==> src/rtl/vga_pkg.sv <==
// Shared VGA/logo constants: scroll FSM state encoding, coordinate width, logo origin.
// Latency: n/a (types, constants and pure helper functions only).
// Backpressure: n/a.
package vga_pkg;

   localparam int COORD_W = 11;
   localparam int LOGO_X0 = 500;
   localparam int LOGO_Y0 = 550;

   typedef enum logic [2:0] {
      ST_IDLE   = 3'd0,
      ST_RIGHT  = 3'd1,
      ST_HOLD_R = 3'd2,
      ST_LEFT   = 3'd3,
      ST_HOLD_L = 3'd4
   } scroll_state_e;

   // Paint-side X of logo column k for offset delt. 11-bit arithmetic; MAX_DELT
   // is picked by the integrator so that this never wraps.
   function automatic logic [COORD_W-1:0] logo_x(input logic [COORD_W-1:0] delt,
                                                 input logic [COORD_W-1:0] k);
      return COORD_W'(LOGO_X0) + delt + k;
   endfunction

   // Paint-side Y of logo row r; the logo never moves vertically.
   function automatic logic [COORD_W-1:0] logo_y(input logic [COORD_W-1:0] r);
      return COORD_W'(LOGO_Y0) + r;
   endfunction

endpackage

==> src/rtl/logo_scroll_ctrl_if.sv <==
// Bundle between sync generator / host and the logo scroll controller.
// Latency: n/a (wires only).
// Backpressure: none; vsync/enable are level signals, outputs are registered levels/pulses.
// Signals: enable, vsync (to controller); delt, dir, moving, turn (from controller).
interface logo_scroll_ctrl_if;
   import vga_pkg::*;

   logic               enable;
   logic               vsync;
   logic [COORD_W-1:0] delt;
   logic               dir;
   logic               moving;
   logic               turn;

   modport master (output enable, output vsync,
                   input  delt, input dir, input moving, input turn);
   modport slave  (input  enable, input vsync,
                   output delt, output dir, output moving, output turn);

endinterface

==> src/rtl/frame_tick_gen.sv <==
// Frame tick from vsync rising edge, plus a divide-by-FRAMES_PER_STEP step strobe.
// Latency: tick/step are combinational from vsync and one registered vsync sample.
// Backpressure: none; clear zeroes the divider and wins over a same-cycle tick.
// Ports: clk, rst, vsync, clear in; tick, step out.
module frame_tick_gen #(
   parameter int FRAMES_PER_STEP = 2
) (
   input  logic clk,
   input  logic rst,
   input  logic vsync,
   input  logic clear,
   output logic tick,
   output logic step
);

   localparam int CNT_W = (FRAMES_PER_STEP > 1) ? $clog2(FRAMES_PER_STEP) : 1;
   localparam logic [CNT_W-1:0] CNT_LAST = CNT_W'(FRAMES_PER_STEP - 1);

   logic             vs_d_q,  vs_d_d;
   logic             armed_q, armed_d;
   logic [CNT_W-1:0] frame_cnt_q, frame_cnt_d;

   // armed_q masks the first cycle after reset: vs_d resets low, so a vsync
   // already high at release would otherwise look like a rising edge.
   assign tick = vsync & ~vs_d_q & armed_q;
   assign step = tick & (frame_cnt_q == CNT_LAST);

   always_comb begin
      vs_d_d      = vsync;
      armed_d     = 1'b1;
      frame_cnt_d = frame_cnt_q;
      if (clear) begin
         frame_cnt_d = '0;
      end else if (step) begin
         frame_cnt_d = '0;
      end else if (tick) begin
         frame_cnt_d = frame_cnt_q + 1'b1;
      end
   end

   always_ff @(posedge clk or posedge rst) begin
      if (rst) begin
         vs_d_q      <= 1'b0;
         armed_q     <= 1'b0;
         frame_cnt_q <= '0;
      end else begin
         vs_d_q      <= vs_d_d;
         armed_q     <= armed_d;
         frame_cnt_q <= frame_cnt_d;
      end
   end

endmodule

==> src/rtl/logo_scroll_ctrl.sv <==
// Bouncing logo X offset: steps delt between 0 and MAX_DELT, pausing at each end.
// Latency: delt/dir/turn update on the clk edge that samples the vsync rising edge.
// Backpressure: none; enable low freezes delt/dir and parks the FSM in IDLE next clk.
// Ports: clk, rst (async, active high); bus.slave: enable, vsync in; delt, dir, moving, turn out.
module logo_scroll_ctrl
   import vga_pkg::*;
#(
   parameter int MAX_DELT        = 200,
   parameter int STEP            = 4,
   parameter int FRAMES_PER_STEP = 2,
   parameter int PAUSE_FRAMES    = 30
) (
   input  logic             clk,
   input  logic             rst,
   logo_scroll_ctrl_if.slave bus
);

   localparam int PAUSE_W = (PAUSE_FRAMES > 1) ? $clog2(PAUSE_FRAMES) : 1;
   localparam logic [PAUSE_W-1:0] PAUSE_LAST = PAUSE_W'(PAUSE_FRAMES - 1);
   localparam logic [COORD_W:0]   MAX_X      = (COORD_W + 1)'(MAX_DELT);
   localparam logic [COORD_W:0]   STEP_X     = (COORD_W + 1)'(STEP);
   localparam logic [COORD_W-1:0] STEP_C     = COORD_W'(STEP);

   scroll_state_e      state_q, state_d;
   logic [COORD_W-1:0] delt_q, delt_d;
   logic               dir_q, dir_d;
   logic               moving_q, moving_d;
   logic               turn_q, turn_d;
   logic [PAUSE_W-1:0] pause_cnt_q, pause_cnt_d;

   logic               tick;
   logic               step;
   logic               div_clear;
   logic [COORD_W:0]   nxt_up;

   frame_tick_gen #(
      .FRAMES_PER_STEP(FRAMES_PER_STEP)
   ) u_tick (
      .clk  (clk),
      .rst  (rst),
      .vsync(bus.vsync),
      .clear(div_clear),
      .tick (tick),
      .step (step)
   );

   // One extra bit so the end-stop compare sees an overshoot instead of a wrap.
   assign nxt_up = {1'b0, delt_q} + STEP_X;

   always_comb begin
      state_d     = state_q;
      delt_d      = delt_q;
      dir_d       = dir_q;
      turn_d      = 1'b0;
      pause_cnt_d = pause_cnt_q;
      div_clear   = 1'b0;

      // Disable takes priority over everything, including a same-cycle step.
      if (!bus.enable) begin
         state_d     = ST_IDLE;
         pause_cnt_d = '0;
         div_clear   = 1'b1;
      end else begin
         unique case (state_q)
            ST_IDLE: begin
               state_d = dir_q ? ST_LEFT : ST_RIGHT;
            end
            ST_RIGHT: begin
               if (step) begin
                  if (nxt_up >= MAX_X) begin
                     delt_d      = MAX_X[COORD_W-1:0];
                     turn_d      = 1'b1;
                     dir_d       = 1'b1;
                     pause_cnt_d = '0;
                     state_d     = (PAUSE_FRAMES == 0) ? ST_LEFT : ST_HOLD_R;
                  end else begin
                     delt_d = nxt_up[COORD_W-1:0];
                  end
               end
            end
            ST_LEFT: begin
               if (step) begin
                  if (delt_q <= STEP_C) begin
                     delt_d      = '0;
                     turn_d      = 1'b1;
                     dir_d       = 1'b0;
                     pause_cnt_d = '0;
                     state_d     = (PAUSE_FRAMES == 0) ? ST_RIGHT : ST_HOLD_L;
                  end else begin
                     delt_d = delt_q - STEP_C;
                  end
               end
            end
            ST_HOLD_R, ST_HOLD_L: begin
               if (tick) begin
                  if (pause_cnt_q == PAUSE_LAST) begin
                     // Restart the divider so the first move after a pause
                     // takes a full FRAMES_PER_STEP frames.
                     pause_cnt_d = '0;
                     div_clear   = 1'b1;
                     state_d     = (state_q == ST_HOLD_R) ? ST_LEFT : ST_RIGHT;
                  end else begin
                     pause_cnt_d = pause_cnt_q + 1'b1;
                  end
               end
            end
            default: begin
               state_d = ST_IDLE;
            end
         endcase
      end

      // Registered alongside state_q so moving always matches the live state.
      moving_d = (state_d == ST_RIGHT) || (state_d == ST_LEFT);
   end

   always_ff @(posedge clk or posedge rst) begin
      if (rst) begin
         state_q     <= ST_IDLE;
         delt_q      <= '0;
         dir_q       <= 1'b0;
         moving_q    <= 1'b0;
         turn_q      <= 1'b0;
         pause_cnt_q <= '0;
      end else begin
         state_q     <= state_d;
         delt_q      <= delt_d;
         dir_q       <= dir_d;
         moving_q    <= moving_d;
         turn_q      <= turn_d;
         pause_cnt_q <= pause_cnt_d;
      end
   end

   assign bus.delt   = delt_q;
   assign bus.dir    = dir_q;
   assign bus.moving = moving_q;
   assign bus.turn   = turn_q;

endmodule
==> src/flat_wrapper.sv <==
// flat-port wrapper written by rule: the top's interface ports become plain ports
module logo_scroll_ctrl_flat import vga_pkg::*;
#(
   parameter int MAX_DELT        = 200,
   parameter int STEP            = 4,
   parameter int FRAMES_PER_STEP = 2,
   parameter int PAUSE_FRAMES    = 30
)
  (clk, rst, bus_enable, bus_vsync, bus_delt, bus_dir, bus_moving, bus_turn);
  logo_scroll_ctrl_if bus_i ();
  input  logic clk;
  input  logic rst;
  input wire logic [$bits(bus_i.enable)-1:0] bus_enable;
  input wire logic [$bits(bus_i.vsync)-1:0] bus_vsync;
  output wire logic [$bits(bus_i.delt)-1:0] bus_delt;
  output wire logic [$bits(bus_i.dir)-1:0] bus_dir;
  output wire logic [$bits(bus_i.moving)-1:0] bus_moving;
  output wire logic [$bits(bus_i.turn)-1:0] bus_turn;
  assign bus_i.enable = bus_enable;
  assign bus_i.vsync = bus_vsync;
  assign bus_delt = bus_i.delt;
  assign bus_dir = bus_i.dir;
  assign bus_moving = bus_i.moving;
  assign bus_turn = bus_i.turn;
  logo_scroll_ctrl #(.MAX_DELT(MAX_DELT), .STEP(STEP), .FRAMES_PER_STEP(FRAMES_PER_STEP), .PAUSE_FRAMES(PAUSE_FRAMES)) u_core (.clk(clk), .rst(rst), .bus(bus_i));
endmodule
==> config.mk <==
export PLATFORM = ihp-sg13g2
export DESIGN_NAME = logo_scroll_ctrl_flat
export DESIGN_NICKNAME = d
export VERILOG_FILES = /design/src/rtl/vga_pkg.sv /design/src/rtl/logo_scroll_ctrl_if.sv /design/src/rtl/frame_tick_gen.sv /design/src/rtl/logo_scroll_ctrl.sv /design/src/flat_wrapper.sv
export SDC_FILE = /design/constraint.sdc
export NUM_CORES = 1
export LEC_CHECK = 0
export ABC_CLOCK_PERIOD_IN_PS = 2690
export BUFFER_PORTS_ARGS = -buffer_cell sg13g2_buf_2
export CAP_MARGIN = 20
export CORE_MARGIN = 24
export CORE_UTILIZATION = 40
export DETAILED_ROUTE_END_ITERATION = 7
export SLEW_MARGIN = 5
export SYNTH_ARGS = -nofsm -noshare
export SYNTH_HDL_FRONTEND = slang
export SYNTH_SLANG_ARGS = --single-unit
==> constraint.sdc <==
create_clock -name clk -period 2.69 [get_ports clk]
set_input_delay 0.1345 -clock clk [delete_from_list [all_inputs] [get_ports clk]]
set_output_delay 0.1345 -clock clk [all_outputs]
set_load 0.005 [all_outputs]
==> metrics.yaml, run 1 <==
holdWs_ps: 40.9
totalWireLength_mm: 5.02
synth-compound-area-share: 0.161
ys_top_cells_by_count: "24 x o21ai_1, 22 x dfrbpq_1, 15 x nor3_1"
crit_fanout: 8
totalPowerFinal_mw: 0.666
via_count: 1384
cts_max_path_buffers: 2
cap_violations: 0
antenna_found_initial: 0
r2r-start: "u_core.bus.delt[6]"
drive_above_1_share: 0.135
cts_sinks: 22
slowest_delay_ps: 340
dp_hpwl_mm: 3.79
rows: 21
ys.flop_type: "dfrbpq_1"
grt_use_total: 0.0405
synth-simple-area-share: 0.328
global_route.overflow_total: 0
ys_seq_elements: 22
metal3_length_mm: 2.29
synthTopCellsByArea: "dfrbpq_1 40%, o21ai_1 8.0%, nor3_1 5.0%"
end_kind: "flop"
synth_xor_area_frac: 0.0161
clk_pin_slew_ps: 50
synthMuxAreaShare: 0.0201
criticalPathCategory: "flop to flop"
yosysSeqAreaShare: 0.398
core_area_sq_um: 6520
yosysTopAreaCell: "dfrbpq_1"
synthCells: 191
switching_share: 0.181
critPathLaunch: "u_core.bus.delt[6]"
portBuffers: 15
via_per_inst: 6.44
ys.warnings.count: 1
power.density_nw_per_um2: 229
route.detailed.drc: 0
slew_viol_final: 0
status: "completed"
cts_tree: "built"
fin_skew_ps: 7.09
grt_setup_unrepaired: "no"
tightestPinTransition_ps: 390
detail_route.iter0.violations: 101
hold_violations: 0
postCtsResizedCells: 0
synthDistinctLibCells: 33
io_pins: 18
reg2reg_depth: 6
pwr-share-clk: 0.219
crit_chain: "buf_1 -> nand2_1 -> o21ai_1 -> a21oi_2 -> a221oi_1 -> o21ai_1"
gp_congestion: 0.480
wl_metal4_um: 141
ir_drop_uv: 1630
grt_max_degree: 9
slew_headroom: 0.844
hp-class: "primary input to flop"
postCtsSetupBuffers: 0
grt_first_pass_wirelength_mm: 8.06
cts.htree.levels: 2
antennaDiodeCount: 0
syn2layout_area_growth_pct: 7.23
p_seq_frac: 0.689
cts_buffers: 5
setup_viol: 0
finalCritPeriodShare: 0.554
cp-start-kind: "flop"
p_int_mw: 0.545
drt_first_pass_iters: 4
tns_ps: 0
p_sw_mw: 0.120
die-width_um: 130
syn-cell-area_sq_um: 2710
dieHeight_um: 130
clock-root-buffer: "buf_4"
period_needed_ps: 1490
crit_arrival_ps: 1560
hold_buffers: 0
fmax_mhz: 671
insertion_delay_ps: 190
grt_pass1_vias: 1355
fanout_violations: 0
cpMaxStageDelayCell: "o21ai_1"
crit_path_frequent_cell: "o21ai_1"
reg2reg_to: "u_core.pause_cnt_q[2]"
initial_core_util: 0.416
crit_path_end: "u_core.pause_cnt_q[2]"
drtAntennaViolNets: 0
required_ps: 2760
synth_top_area_frac: 0.398
power_leakage_nw: 232
synth_comb_area_leader: "simple AND/OR/NAND/NOR gates"
final_nets: 219
syn_avg_cell_area_sq_um: 14.2
n_tap_cell: 0
die_area_sq_um: 17000
wl_metal2_mm: 2.59
combPwrFrac: 0.093
rrSetupSlack_ps: 1200
routedWlPerCell_um: 23.4
synth_most_common_cell: "o21ai_1"
-- area by class of cell --
cell class / instances / area, sq um
Fill cell: 417 / 3610
Multi-Input combinational cell: 142 / 1420
Tie cell: 3 / 21.8
Sequential cell: 22 / 1080
Clock inverter: 2 / 10.9
Clock buffer: 5 / 72.6
Timing Repair Buffer: 27 / 223
Inverter: 14 / 76.2
-- layer usage --
metal   up-vias  global-route usage  share of wire
Metal2      628              0.0994           0.52
Metal3       22              0.0655           0.46
Metal1      734                   -              -
Metal4        0            0.000800          0.028
Metal5        -                   0              0
-- kinds of logic (layout without fill, tap and decap cells) --
kind of cell / after synthesis / after routing
simple gates: 92 / 92
mux: 3 / 3
buf+inv: 25 / 48
compound gates: 44 / 44
flops: 22 / 22
other cells: 2 / 3
xor+xnor: 3 / 3
-- worst max-delay path, delay by kind of cell (launching register included) --
family / cells / cell delay, ps
simple gates: 1 / 100
compound gates: 4 / 900
buf+inv: 1 / 170
flops: 1 / 200
-- sequential cells by signal, summed over array words and instances (netlist names) --
name                       flops
u_core.state_q                 3
u_core.pause_cnt_q             5
u_core.u_tick.vs_d_q           1
u_core.bus.delt                9
u_core.u_tick.armed_q          1
u_core.bus.turn                1
u_core.bus.dir                 1
u_core.u_tick.frame_cnt_q      1
-- stage by stage --
stage	util	instance area, sq um	worst slack, ps	std cells
finish	0.446	2910	1200	215
global placement	0.433	2820	1270	208
floorplan	-	2720	1540	192
global route	0.446	2910	1100	215
CTS	0.446	2910	1210	215
detailed placement	0.433	2820	1240	208
-- power by group through the flow --
stage / registers (mW) / clock network (mW) / logic (mW)
finish: 0.458 / 0.145 / 0.0617
global route: 0.459 / 0.168 / 0.0693
CTS: 0.458 / 0.152 / 0.0620
detailed placement: 0.464 / 0 / 0.0616
global placement: 0.464 / 0 / 0.0625
floorplan: 0.462 / 0 / 0.0467
-- how the worst min path moves through the flow --
stage	depth (start not counted)	startpoint	end	slack (ps)
after floorplan	0	bus_vsync	u_core.u_tick.vs_d_q	170
after global placement	1	bus_vsync	u_core.u_tick.vs_d_q	240
after detailed placement	1	bus_vsync	u_core.u_tick.vs_d_q	240
after CTS	1	bus_vsync	u_core.u_tick.vs_d_q	40
after global routing	1	bus_vsync	u_core.u_tick.vs_d_q	30
final	1	bus_vsync	u_core.u_tick.vs_d_q	40
-- layout by cell type, fill, tap and decap left out, drive strengths merged, types with 5 or more instances in the layout --
| master | instances |
|---|---|
| a21oi | 12 |
| and2 | 8 |
| nand2b | 5 |
| inv | 16 |
| dfrbpq | 22 |
| nor3 | 17 |
| nand2 | 11 |
| nor4 | 11 |
| nor2 | 14 |
| nand3 | 9 |
| o21ai | 24 |
| buf | 32 |
No activity file was read; power rests on OpenSTA's default activity.
==> run 2: changes to the inputs <==
Settings changed: ABC_CLOCK_PERIOD_IN_PS 2690 to 1400.
Clock period 2.69 ns to 1.4 ns, I/O delays scaled along.
==> metrics.yaml, run 2 (synthesized netlist as in run 1, its figures left out) <==
rows: 21
io_pins: 18
p_seq_frac: 0.692
largest_register_ffs: 9
layout_commonest_cell: "o21ai_1"
postCtsResizedCells: 0
cts_sinks: 22
holdWs_ps: 60.7
n_tap_cell: 0
cts_buffers: 5
power_leakage_nw: 231
combPwrFrac: 0.095
end_kind: "flop"
r2r-start: "u_core.bus.delt[7]"
dpl.cell_count: 213
hold_buffers: 1
fanout_violations: 0
fin_ws_ps: 88.7
via_count: 1444
global_route.overflow_total: 0
grt_pass1_vias: 1450
cts.htree.levels: 2
cap_violations: 0
crit_fanout: 7
slew_viol_final: 0
fin_cells: 221
switching_share: 0.175
cts_max_path_buffers: 2
gp_congestion: 0.480
fin_skew_ps: 6.20
totalWireLength_mm: 5.12
postCtsSetupBuffers: 0
fmax_mhz: 763
routedWlPerCell_um: 23.1
critPathLaunch: "bus_vsync"
place_ws_ps: 137
criticalPathCategory: "primary input to flop"
status: "completed"
drtAntennaViolNets: 0
p_sw_mw: 0.223
power.density_nw_per_um2: 430
antennaDiodeCount: 0
crit_arrival_ps: 1370
wl_metal4_um: 138
route.detailed.drc: 0
core_area_sq_um: 6520
hold_violations: 0
min-delay-start: "bus_enable"
initial_core_util: 0.416
tns_ps: 0
grt_max_degree: 9
cp-start-kind: "primary input"
detail_route.iter0.violations: 83
p_int_mw: 1.05
clock-root-buffer: "buf_4"
portBuffers: 15
finalCritPeriodShare: 0.937
required_ps: 1460
drive_above_1_share: 0.136
final_util: 0.454
final_cell_mix: "24 x o21ai_1, 22 x dfrbpq_1, 16 x inv_1, 16 x buf_2, 16 x buf_1"
insertion_delay_ps: 190
drt_first_pass_iters: 4
wl_metal2_mm: 2.64
setup_viol: 0
dieHeight_um: 130
final_nets: 225
tightestPinTransition_ps: 266
grt_first_pass_wirelength_mm: 8.30
pwr-share-clk: 0.213
grt_setup_unrepaired: "no"
grt_use_total: 0.0420
cts_tree: "built"
syn2layout_area_growth_pct: 9.24
hp-class: "primary input to flop"
die-width_um: 130
die_area_sq_um: 17000
slew_headroom: 0.894
dp_hpwl_mm: 3.95
ir_drop_uv: 3890
via_per_inst: 6.53
metal3_length_mm: 2.34
antenna_found_initial: 0
clk_pin_slew_ps: 40
period_needed_ps: 1310
## run 2: changes by cell type in the layout (fill, tap and decap cells not counted), sizes merged
cell	change
dlygate4sd3	+1
buf	+5
## run 2: final timing paths
path	to	slack [ps]	depth (start not counted)
min in group asynchronous	u_core.state_q[1]	230	2
max in group asynchronous	u_core.bus.delt[2]	840	3
min reg2reg	u_core.u_tick.frame_cnt_q	330	2
max	u_core.pause_cnt_q[1]	90	8
min	u_core.state_q[2]	60	2
max reg2reg	u_core.pause_cnt_q[0]	130	5
## run 2: cell type report
class,instances,area (sq um)
tie cells,3,21.8
inverters,14,76.2
multi-input cells,142,1420
clock buffers,5,72.6
repair buffers,33,278
flip-flops and latches,22,1080
clock inverters,2,10.9
fillers,414,3550
## run 2: worst max-delay path, cell delays in order
cell and delay (ps):
dlygate4sd3_1 340, buf_2 70, nand3b_1 170, buf_1 180
nor4_1 150, buf_1 140, nand4_1 170, o21ai_1 70
## run 2: power groups by stage
| stage | registers, mW | logic (mW) | clock network (mW) |
|---|---|---|---|
| after global placement | 0.891 | 0.118 | 0 |
| after CTS | 0.881 | 0.121 | 0.282 |
| after floorplan | 0.887 | 0.0898 | 0 |
| after detailed placement | 0.892 | 0.118 | 0 |
| after global routing | 0.883 | 0.136 | 0.309 |
| final | 0.881 | 0.121 | 0.271 |
## run 2: layer usage
layer   global-route usage  vias up  share of wire
Metal4             0.00160        0          0.027
Metal5                   0        -              0
Metal2               0.102      668           0.52
Metal3              0.0684       30           0.46
Metal1                   -      746              -
## run 2: metrics by stage
step | power, mW | cell area, sq um
final | 1.27 | 2960
after global routing | 1.33 | 2960
after CTS | 1.28 | 2960
after detailed placement | 1.01 | 2860
after global placement | 1.01 | 2860
after floorplan | 0.976 | 2720
==> run 3: changes to the inputs <==
Settings changed: ABC_AREA set to 1.
==> metrics.yaml, run 3 <==
core_area_sq_um: 5550
drive_above_1_share: 0.194
min-delay-start: "bus_enable"
tns_ps: 0
drt_first_pass_iters: 4
wl_metal4_um: 132
fanout_violations: 0
gp_congestion: 0.475
min_to: "u_core.pause_cnt_q[4]"
largest_register_ffs: 9
ys.flop_type: "dfrbpq_1"
totalPowerFinal_mw: 1.57
synth_xor_area_frac: 0.00604
via_count: 1235
slew_headroom: 0.905
fin_cells: 217
cp-start-kind: "primary input"
synthCells: 181
crit_arrival_ps: 1370
synth_top_area_frac: 0.449
ys_top_cells_by_count: "31 x nand2_1, 22 x dfrbpq_1, 22 x inv_1"
required_ps: 1470
syn2layout_area_growth_pct: 14.6
fin_skew_ps: 1.65
setup_viol: 0
grt_use_total: 0.0391
n_tap_cell: 0
status: "completed"
grt_max_degree: 9
antennaDiodeCount: 0
metal3_length_mm: 2.02
die-width_um: 125
synthDistinctLibCells: 25
p_sw_mw: 0.382
final_cell_mix: "30 x nand2_1, 24 x inv_1, 20 x dfrbpq_1, 19 x nor2_1, 17 x buf_2"
totalWireLength_mm: 4.36
rows: 19
drtAntennaViolNets: 0
reg2reg_to: "u_core.pause_cnt_q[3]"
clock-root-buffer: "buf_4"
hp-class: "primary input to flop"
insertion_delay_ps: 190
dp_hpwl_mm: 3.29
cpMaxStageDelayCell: "dlygate4sd3_1"
clk_pin_slew_ps: 40
grt_pass1_vias: 1209
syn-cell-area_sq_um: 2400
cts_buffers: 5
period_needed_ps: 1300
p_int_mw: 1.19
route.detailed.drc: 0
combPwrFrac: 0.217
slowest_delay_ps: 350
portBuffers: 15
r2r-start: "u_core.bus.delt[3]"
final_util: 0.496
syn_avg_cell_area_sq_um: 13.3
grt_first_pass_wirelength_mm: 6.97
top_layer: "Metal4"
antenna_found_initial: 0
detail_route.iter0.violations: 47
layout_commonest_cell: "nand2_1"
yosysSeqAreaShare: 0.449
ys.warnings.count: 1
min_delay_path_depth: 3
holdWs_ps: 102
ir_drop_uv: 5060
io_pins: 18
routedWlPerCell_um: 20.1
switching_share: 0.243
p_seq_frac: 0.614
synth_most_common_cell: "nand2_1"
cts_max_path_buffers: 2
global_route.overflow_total: 0
final_nets: 221
cts_tree: "built"
initial_core_util: 0.433
pwr-share-clk: 0.169
tightestPinTransition_ps: 238
crit_fanout: 8
synth_comb_area_leader: "simple AND/OR/NAND/NOR gates"
power.density_nw_per_um2: 572
fmax_mhz: 772
dpl.cell_count: 200
criticalPathCategory: "primary input to flop"
cts.htree.levels: 2
rrSetupSlack_ps: 130
crit_chain: "dlygate4sd3_1 -> buf_2 -> nand3b_1 -> inv_1 -> nand2_1 -> inv_1 -> nand2_2 -> buf_1 -> nor3_1 -> a21oi_1"
cap_violations: 0
slew_viol_final: 0
synthMuxAreaShare: 0
reg2reg_depth: 10
hold_violations: 0
ys_seq_elements: 22
end_kind: "flop"
dieHeight_um: 125
crit_path_frequent_cell: "inv_1"
finalCritPeriodShare: 0.925
synth-simple-area-share: 0.338
wl_metal2_mm: 2.21
via_per_inst: 5.69
die_area_sq_um: 15700
fillers: 343
cts_sinks: 22
synth-compound-area-share: 0.125
synthTopCellsByArea: "dfrbpq_1 45%, nand2_1 9.4%, nor2_1 5.7%"
yosysTopAreaCell: "dfrbpq_1"
power_leakage_nw: 185
run 3: cell count changes after synthesis, sizes merged, moves of 5 or more:
cell | previous run | this run
nand2b | 5 | 0
nor2 | 14 | 23
nand2 | 11 | 37
nor4 | 11 | 2
and2 | 8 | 2
o21ai | 24 | 10
nand3 | 9 | 15
nor3 | 17 | 10
inv | 14 | 27
buf | 11 | 3
run 3: cell families after synthesis:
| family | after synthesis |
|---|---|
| simple gates | 95 |
| buf+inv | 30 |
| flops | 22 |
| other cells | 2 |
| compound gates | 31 |
| xor+xnor | 1 |
run 3: layout make-up:
| cell class | instances | area (sq um) | share of cell area |
|---|---|---|---|
| Sequential cell | 22 | 1080 | 0.393 |
| Timing Repair Buffer | 31 | 265 | 0.0962 |
| Inverter | 27 | 160 | 0.0580 |
| Clock buffer | 5 | 72.6 | 0.0264 |
| Tie cell | 3 | 21.8 | 0.00791 |
| Clock inverter | 2 | 10.9 | 0.00396 |
| Multi-Input combinational cell | 127 | 1140 | 0.415 |
run 3: timing repair:
action / in CTS / in global routing
resized for setup: 0 / 5
setup endpoints to repair: 0 / 14
hold buffers: 1 / 0
setup buffers: 0 / 9
endpoints found under the hold margin: 1 / 0
run 3: stage by stage:
stage / area [sq um] / worst slack, ps
after floorplan: 2410 / 258
after global placement: 2570 / 85.2
after detailed placement: 2570 / 51.5
after CTS: 2670 / 30.7
after global routing: 2750 / -9.54
final: 2750 / 105
run 3: power by group through the flow:
stage	sequential (mW)	combinational [mW]	clock (mW)
5_1_grt	0.976	0.388	0.301
2_1_floorplan	0.965	0.217	0
4_1_cts	0.967	0.319	0.277
3_5_place_dp	0.977	0.315	0
3_3_place_gp	0.973	0.314	0
6_report	0.967	0.341	0.266
run 3: worst max-delay path, delay by kind of cell:
| kind | cells | cell delay (ps) |
|---|---|---|
| AO/OA/AOI/OAI | 1 | 50 |
| buffers and inverters | 5 | 800 |
| AND/OR/NAND/NOR | 4 | 470 |
run 3: routing by layer:
metal / vias to the layer above / track usage
Metal4: 0 / 0
Metal1: 673 / -
Metal2: 537 / 0.0912
Metal3: 25 / 0.0676
Metal5: - / 0
run 3: worst max-delay path by stage:
stage | start | end | slack (ps) | cells after the start
final | bus_vsync | u_core.bus.delt[5] | 100 | 10
after global routing | u_core.bus.delt[3] | u_core.bus.delt[10] | -10 | 10
after CTS | u_core.bus.delt[3] | u_core.pause_cnt_q[4] | 30 | 12
after detailed placement | u_core.bus.delt[3] | u_core.pause_cnt_q[4] | 50 | 12
after global placement | u_core.bus.delt[3] | u_core.pause_cnt_q[3] | 90 | 12
after floorplan | u_core.bus.delt[3] | u_core.pause_cnt_q[0] | 260 | 12
